$ cat config.mk
export PLATFORM = asap7
export DESIGN_NAME = div_hilo_ctrl
export DESIGN_NICKNAME = d
export VERILOG_FILES = /design/src/rtl/div_hilo_ctrl_pkg.sv /design/src/rtl/div_hilo_ctrl_hilo_regfile.sv /design/src/rtl/div_hilo_ctrl.sv
export SDC_FILE = /design/constraint.sdc
export NUM_CORES = 1
export LEC_CHECK = 0
export ABC_AREA = 1
export BUFFER_PORTS_ARGS = -buffer_cell BUFx4_ASAP7_75t_R
export CORE_ASPECT_RATIO = 1.1
export CORE_MARGIN = 1
export CORE_UTILIZATION = 40
export CORNER = BC
export CTS_BUF_LIST = BUFx8_ASAP7_75t_R BUFx16f_ASAP7_75t_R
export CTS_CLUSTER_DIAMETER = 10
export DETAILED_ROUTE_END_ITERATION = 8
export PLACE_DENSITY = 0.79
export REMOVE_ABC_BUFFERS = 1
export SLEW_MARGIN = 10
export SYNTH_ARGS = -nofsm -noshare
export SYNTH_HDL_FRONTEND = slang
export SYNTH_SLANG_ARGS = --single-unit
$ cat constraint.sdc
# times in ps, capacitances in fF
create_clock -name clk -period 480 [get_ports clk]
set_input_delay 48 -clock clk [delete_from_list [all_inputs] [get_ports clk]]
set_output_delay 48 -clock clk [all_outputs]
set_load 3 [all_outputs]
$ cat src/rtl/div_hilo_ctrl_pkg.sv
// div_hilo_ctrl_pkg: shared FSM encoding and timing constants for the divide/HI-LO controller.
// Revision 1.0
`default_nettype none

package div_hilo_ctrl_pkg;

  localparam int DIV_LATENCY_DEF = 33;
  localparam int WD_SLACK_DEF    = 2;

  typedef enum logic [1:0] {
    ST_IDLE  = 2'd0,
    ST_START = 2'd1,
    ST_BUSY  = 2'd2,
    ST_DRAIN = 2'd3
  } state_e;

endpackage

`default_nettype wire

$ cat src/rtl/div_hilo_ctrl_hilo_regfile.sv
// div_hilo_ctrl_hilo_regfile: architectural HI/LO registers; a divide commit beats MTHI/MTLO.
// Revision 1.0
`default_nettype none

module div_hilo_ctrl_hilo_regfile (
  input  logic        clk,
  input  logic        resetn,
  input  logic        commit_i,
  input  logic [31:0] commit_hi_i,
  input  logic [31:0] commit_lo_i,
  input  logic        hi_we_i,
  input  logic        lo_we_i,
  input  logic [31:0] wdata_i,
  output logic [31:0] hi_o,
  output logic [31:0] lo_o
);

  logic [31:0] hi_q, hi_d;
  logic [31:0] lo_q, lo_d;

  always_comb begin
    hi_d = hi_q;
    lo_d = lo_q;
    if (commit_i) begin
      hi_d = commit_hi_i;
      lo_d = commit_lo_i;
    end else begin
      if (hi_we_i) hi_d = wdata_i;
      if (lo_we_i) lo_d = wdata_i;
    end
  end

  always_ff @(posedge clk or negedge resetn) begin
    if (!resetn) begin
      hi_q <= '0;
      lo_q <= '0;
    end else begin
      hi_q <= hi_d;
      lo_q <= lo_d;
    end
  end

  assign hi_o = hi_q;
  assign lo_o = lo_q;

endmodule

`default_nettype wire

$ cat src/rtl/div_hilo_ctrl.sv
// div_hilo_ctrl: sequences the iterative divider core for DIV/DIVU and owns HI/LO.
// Revision 1.0
`default_nettype none

module div_hilo_ctrl
  import div_hilo_ctrl_pkg::*;
#(
  parameter int DIV_LATENCY = DIV_LATENCY_DEF,
  parameter int WD_SLACK    = WD_SLACK_DEF
) (
  input  logic        clk,
  input  logic        resetn,
  input  logic        req_valid,
  output logic        req_ready,
  input  logic        req_signed,
  input  logic [31:0] req_x,
  input  logic [31:0] req_y,
  input  logic        flush,
  output logic        div_start,
  output logic        div_signed,
  output logic [31:0] div_x,
  output logic [31:0] div_y,
  input  logic [63:0] div_result,
  input  logic        div_complete,
  input  logic        hi_we,
  input  logic        lo_we,
  input  logic [31:0] hilo_wdata,
  output logic [31:0] hi_rdata,
  output logic [31:0] lo_rdata,
  output logic        busy,
  output logic        done,
  output logic        err
);

  localparam int              WD_W     = $clog2(DIV_LATENCY + WD_SLACK + 2);
  localparam logic [WD_W-1:0] WD_LIMIT = WD_W'(DIV_LATENCY + WD_SLACK);

  state_e          state_q, state_d;
  logic            sgn_q, sgn_d;
  logic [31:0]     x_q, x_d;
  logic [31:0]     y_q, y_d;
  logic [WD_W-1:0] wd_q, wd_d;
  logic            done_q, done_d;
  logic            err_q, err_d;
  logic            commit;

  always_comb begin
    state_d   = state_q;
    sgn_d     = sgn_q;
    x_d       = x_q;
    y_d       = y_q;
    wd_d      = wd_q;
    err_d     = err_q;
    commit    = 1'b0;
    req_ready = 1'b0;
    div_start = 1'b0;
    case (state_q)
      ST_IDLE: begin
        wd_d      = '0;
        req_ready = !flush;
        if (req_valid && !flush) begin
          sgn_d   = req_signed;
          x_d     = req_x;
          y_d     = req_y;
          state_d = ST_START;
        end
      end
      ST_START: begin
        // A flush here means the core never sees a start, so nothing to drain.
        if (flush) begin
          state_d = ST_IDLE;
        end else begin
          div_start = 1'b1;
          wd_d      = WD_W'(1);
          state_d   = ST_BUSY;
        end
      end
      ST_BUSY, ST_DRAIN: begin
        wd_d = wd_q + 1'b1;
        if (wd_q > WD_LIMIT) begin
          err_d   = 1'b1;
          wd_d    = '0;
          state_d = ST_IDLE;
        end else if (div_complete) begin
          commit  = (state_q == ST_BUSY) && !flush;
          wd_d    = '0;
          state_d = ST_IDLE;
        end else if (flush) begin
          state_d = ST_DRAIN;
        end
      end
      default: state_d = ST_IDLE;
    endcase
    done_d = commit;
  end

  always_ff @(posedge clk or negedge resetn) begin
    if (!resetn) begin
      state_q <= ST_IDLE;
      sgn_q   <= 1'b0;
      x_q     <= '0;
      y_q     <= '0;
      wd_q    <= '0;
      done_q  <= 1'b0;
      err_q   <= 1'b0;
    end else begin
      state_q <= state_d;
      sgn_q   <= sgn_d;
      x_q     <= x_d;
      y_q     <= y_d;
      wd_q    <= wd_d;
      done_q  <= done_d;
      err_q   <= err_d;
    end
  end

  // Core result is {quotient, remainder}: quotient lands in LO, remainder in HI.
  div_hilo_ctrl_hilo_regfile u_hilo (
    .clk         (clk),
    .resetn      (resetn),
    .commit_i    (commit),
    .commit_hi_i (div_result[31:0]),
    .commit_lo_i (div_result[63:32]),
    .hi_we_i     (hi_we),
    .lo_we_i     (lo_we),
    .wdata_i     (hilo_wdata),
    .hi_o        (hi_rdata),
    .lo_o        (lo_rdata)
  );

  assign div_signed = sgn_q;
  assign div_x      = x_q;
  assign div_y      = y_q;
  assign busy       = (state_q != ST_IDLE);
  assign done       = done_q;
  assign err        = err_q;

endmodule

`default_nettype wire
Word level (Yosys, flattened, before mapping)

Index checks and enable logic that the tools add are counted.

$lt $le $gt $ge: 1
Reductions and logical operators: 11
Muxes and demuxes: 20
Add/subtract/negate cells: 1
Eq/ne operators: 6

Operators by type and width:

| kind                                                             | number |
|---|---|
| 32-bit 2-to-1 mux                                                | 4 |
| 6-bit 2-to-1 mux                                                 | 3 |
| 6-bit one-hot mux with 3 select lines                            | 1 |
| 2-bit 2-to-1 mux                                                 | 5 |
| 6-bit by 1-bit adder with 6-bit output (second input constant)   | 1 |
| 6-bit > comparator (second input constant)                       | 1 |
| 1-bit 2-to-1 mux                                                 | 6 |
| 2-bit one-hot mux with 3 select lines                            | 1 |
| 2-bit AND reduction                                              | 3 |
| 2-bit nonzero test                                               | 3 |
| 2-bit == test (second input constant)                            | 2 |
| 2-bit inequality test (second input constant)                    | 2 |
| 4-bit inequality test (second input constant)                    | 1 |
| 2-bit by 1-bit == test with 1-bit output (second input constant) | 1 |
| 1-bit logical AND                                                | 2 |
| 2-bit zero test                                                  | 1 |
| 2-bit OR reduction                                               | 1 |
| 1-bit zero test                                                  | 1 |

Bits in registers: 139
Input port bits: 168
Logic and storage cells: 48
Output and inout bits: 134

Depth between registers and ports, before layout

Depth after elaboration: 6
Mapped depth: 9
Depth with buffers taken out: 7

Modules after synthesis

A second synthesis with hierarchy kept.

Cells, all modules: 821
Area, all modules: 113.753 sq um

By module, submodules not included:

| module                     | cells each | area each (sq um) | instances | seq. area each (sq um) |
|---|---|---|---|---|
| div_hilo_ctrl_hilo_regfile | 476        | 63.481            | 1         | 24.261 |
| div_hilo_ctrl              | 345        | 50.272            | 1         | 28.431 |

Least setup slack after synthesis

No wires, ideal clock.

Path kind: flip-flop to flip-flop
Start: reg wd_q[3]
End: reg u_hilo.lo_q[11], in the netlist u_hilo.lo_o[11]
Clock period less this slack: 196.6 ps
Stages on the path, launching flop included: 9
Library setup time: 15.0 ps
Path buffers: 3
Setup slack: 283.4 ps
Data arrival time: 181.6 ps
Required time: 465.0 ps
Cells stage by stage: DFFASRHQNx1 NAND3x1 AOI21x1 BUFx3 AOI21x1 BUFx3 BUFx2 NAND2x1 NAND2x1

Word-level cells in the longest chain between the ends: 4
Elaborated cells between the ends (all ways): 5
Those cells by class: order compare (1); mux (3); reduce/logical (1)

Ends and longest elaborated chain:

| item                                                           | RTL line                         | RTL |
|---|---|---|
| start: declaration                                             | div_hilo_ctrl.sv:42              | `logic [WD_W-1:0] wd_q, wd_d;` |
| start signal: assignment                                       | div_hilo_ctrl.sv:111             | `wd_q <= wd_d;` |
| 6-bit > comparator (*)                                         | div_hilo_ctrl.sv:80              | `if (wd_q > WD_LIMIT) begin` |
| 1-bit 2-to-1 mux (*)                                           | div_hilo_ctrl.sv:80              |  |
| 1-bit 2-to-1 mux (*)                                           | div_hilo_ctrl.sv:57              | `case (state_q)` |
| 32-bit 2-to-1 mux / 2-bit nonzero test (equally long branches) | --                               |  |
| end signal: assignment                                         | div_hilo_ctrl_hilo_regfile.sv:39 | `lo_q <= lo_d;` |
| end: declaration                                               | div_hilo_ctrl_hilo_regfile.sv:19 | `logic [31:0] lo_q, lo_d;` |

Every way passes the cells marked *; elsewhere a longest branch is shown, timed or not.
A chain may end at the register's enable or synchronous reset.

Worst setup path after layout

Start: reg state_q[1]
End: reg u_hilo.hi_q[17], in the netlist u_hilo.hi_o[17]

Word-level cells in the longest chain between the ends: 6
Elaborated cells between the ends (all ways): 9
Those cells by class: eq/ne (2); mux (4); reduce/logical (3)

Ends and longest elaborated chain:

| item                                                           | RTL line                                 | RTL |
|---|---|---|
| start: declaration                                             | div_hilo_ctrl.sv:38                      | `state_e state_q, state_d;` |
| start signal: assignment                                       | div_hilo_ctrl.sv:107                     | `state_q <= state_d;` |
| 2-bit == test                                                  | div_hilo_ctrl.sv:57, div_hilo_ctrl.sv:85 |  |
| 1-bit logical AND                                              | div_hilo_ctrl.sv:85                      | `commit = (state_q == ST_BUSY) && !flush;` |
| 1-bit 2-to-1 mux                                               | div_hilo_ctrl.sv:84                      | `end else if (div_complete) begin` |
| 1-bit 2-to-1 mux                                               | div_hilo_ctrl.sv:80                      |  |
| 1-bit 2-to-1 mux (*)                                           | div_hilo_ctrl.sv:57                      |  |
| 32-bit 2-to-1 mux / 2-bit nonzero test (equally long branches) | --                                       |  |
| end signal: assignment                                         | div_hilo_ctrl_hilo_regfile.sv:38         | `hi_q <= hi_d;` |
| end: declaration                                               | div_hilo_ctrl_hilo_regfile.sv:18         | `logic [31:0] hi_q, hi_d;` |

Marked as above.

==> impl_metrics.json <==
{
  "outcome": "completed",
  "arrival_ps": 348,
  "cp_max_fo": 46,
  "diodes": 0,
  "synth-seq-cells": 139,
  "crit_start": "state_q[1]",
  "tritoncts": "built",
  "syn-cell-area_um2": 112,
  "hold_viol_final": 0,
  "clkPwrFrac_pct": 26.1,
  "core_area_um2": 274,
  "grt_pass1_vias": 8355,
  "cts.sinks": 139,
  "clk_pin_slew_ps": 10,
  "drive_gt1_share_pct": 27.0,
  "postCtsSetupBuffers": 0,
  "r2r_end": "u_hilo.hi_o[17]",
  "layout_common_cells": "301 x BUFx4, 236 x INVx1, 139 x DFFASRHQNx1, 139 x TIEHIx1, 113 x NAND2x1",
  "hold_buffers": 0,
  "timing.fmax_mhz": 3270,
  "place_ws_ps": 176,
  "hold_path.class": "input port to asynchronous set/reset pin",
  "startpoint_type": "flop",
  "setup_viol_count_final": 0,
  "antenna_left": 0,
  "internal_power_mw": 1.37,
  "critical_path_class": "flop to flop",
  "power_switching_mw": 0.786,
  "p_per_area_nw_per_um2": 13800,
  "gp_congestion": 0.572,
  "p_comb_share_pct": 44.1,
  "cp-end-kind": "flop",
  "wl_mm": 2.83,
  "fill_cells": 1461,
  "timing.rr.start": "state_q[1]",
  "grt_use_m2_pct": 20.3,
  "grt_pass1_wl_mm": 4.41,
  "r2r_cells": 6,
  "maxSlewHeadroom_pct": 49.1,
  "grt_use_total_pct": 9.94,
  "drtIter0Drc": 174,
  "max_cap_violations": 0,
  "post-dp-hpwl_mm": 2.10,
  "wl_m3_mm": 1.38,
  "grt_setup_unrepaired": "false",
  "fin_skew_ps": 5.14,
  "clk_latency_ps": 59,
  "cp.required_ps": 522,
  "routed-via-count": 8768,
  "drc": 0,
  "dr.pass1.iters": 4,
  "place_inst": 1415,
  "seq_area_frac_synth_pct": 47.1,
  "clock_path_buffers": 2,
  "htreeDepth": 4,
  "routedWlPerCell_um": 1.95,
  "final_core_util_pct": 56.9,
  "fin_crit_sh_pct": 63.7,
  "top_usage_layer": "M2",
  "cp-endpoint": "u_hilo.hi_o[17]",
  "m4_usage_pct": 3.25,
  "stdcell_count": 1451,
  "yosysUniqueCellTypes": 22,
  "synth_cells": 889,
  "dieArea_um2": 351,
  "die_h_um": 19.5,
  "grt_overflow_total": 0,
  "power_mw": 2.15,
  "num_rows": 64,
  "via_per_inst": 6.04,
  "fin_nets": 1478,
  "place_area_um2": 149,
  "worst_ir_drop_vdd_uv": 4930,
  "cts_resized": 0,
  "initial_core_util_pct": 40.8,
  "seq_power_share_pct": 29.9,
  "grt_use_m3_pct": 19.9,
  "layout_commonest_cell": "BUFx4",
  "cts_made_buffers": 17,
  "finalMaxSlewViolations": 0,
  "wl_m2_um": 934,
  "syn_area_per_cell_um2": 0.126,
  "syn_to_final_growth_pct": 39.4,
  "fin_crit_ps": 306,
  "switching_share_pct": 36.5,
  "die_w_um": 17.9,
  "rrSetupSlack_ps": 174,
  "worstMarginPinSlew_ps": 163,
  "numPortBuffers": 301,
  "dr_wl_m4_um": 245,
  "fin_area_um2": 156,
  "yosys_warnings": 1,
  "grt_start_max_net_pins": 117,
  "timing.final.ws_setup_ps": 174,
  "io_pins": 302,
  "cts_root_buffer": "BUFx8",
  "leakagePower_nw": 76.0
}
[power groups by stage]
stage | logic (mW) | clock network, mW | registers, mW
floorplan | 0.582 | 0 | 0.645
detailed placement | 0.946 | 0 | 0.652
global route | 0.987 | 0.580 | 0.649
CTS | 0.951 | 0.566 | 0.645
global placement | 0.943 | 0 | 0.650
finish | 0.948 | 0.561 | 0.643
[through the flow]
stage          setup TNS [ps]  hold slack (ps)
6_report                    0             13.5
5_1_grt                     0             10.2
4_1_cts                     0             11.5
3_5_place_dp                0             38.2
3_3_place_gp                0             38.0
2_1_floorplan            -122             31.1
[worst min path at each step]
stage          startpoint          to  slack, ps  cells past startpoint
6_report           resetn    div_y[1]         14                      3
5_1_grt            resetn   div_y[23]         10                      3
4_1_cts             flush  state_q[0]         11                      3
3_5_place_dp          err         err         38                      1
3_3_place_gp          err         err         38                      1
2_1_floorplan      resetn  div_signed         31                      0
[synth_stat cells]
| cell type | instances | area, µm² |
|---|---|---|
| AO32x1 | 1 | 0.117 |
| AO21x1 | 67 | 5.86 |
| AND3x1 | 69 | 6.04 |
| NAND2x2 | 1 | 0.146 |
| BUFx4f | 2 | 0.233 |
| NAND3x1 | 2 | 0.321 |
| DFFASRHQNx1 | 139 | 52.7 |
| NOR2x1 | 95 | 8.31 |
| INVx2 | 3 | 0.175 |
| BUFx12f | 3 | 0.787 |
| OAI21x1 | 70 | 8.16 |
| XOR2x2 | 3 | 0.481 |
| NAND2x1 | 113 | 9.89 |
| AOI21x1 | 36 | 4.20 |
| BUFx2 | 33 | 2.41 |
| NOR2x2 | 1 | 0.146 |
| AND2x2 | 2 | 0.175 |
| INVx1 | 236 | 10.3 |
| BUFx3 | 6 | 0.525 |
| TIEHIx1 | 1 | 0.0437 |
| INVx5 | 1 | 0.102 |
| BUFx6f | 5 | 0.729 |
[sequential cells by signal, summed over array words and instances (netlist names)]
signal / count
div_y: 32
err: 1
div_x: 32
div_signed: 1
u_hilo.hi_o: 32
state_q: 2
wd_q: 6
done: 1
u_hilo.lo_o: 32
[layout make-up]
type,count,area [µm²],area share (%)
sequential,139,52.7,33.8
multi-input combinational,460,44.0,28.2
timing repair buffer,313,32.3,20.7
inverter,240,10.6,6.80
tie,139,6.08,3.90
clock buffer,18,5.48,3.51
tap,128,3.73,2.39
clock inverter,14,1.15,0.738
[critical path, cell delays in order, from the launching register on]
cell and delay (ps):
DFFASRHQNx1 62, AOI21x1 63, AOI21x1 14, BUFx3 50
INVx5 46, OAI21x1 18, NAND2x1 11
[logic make-up after synthesis]
group                  share of synthesized area (%)
other                                         0.0391
AO/OA/AOI/OAI                                   16.4
AND/OR/NAND/NOR                                 22.4
flip-flops                                      47.1
XOR/XNOR                                       0.430
buffers and inverters                           13.7
[layer usage]
metal  share of wire [%]  up-vias
M5                   9.4        2
M4                   8.7      264
M6                     0        0
M2                    33     4579
M7                     0        -
M1                     -     3337
M3                    49      586
Note: power is estimated with default switching activity, not from simulation.
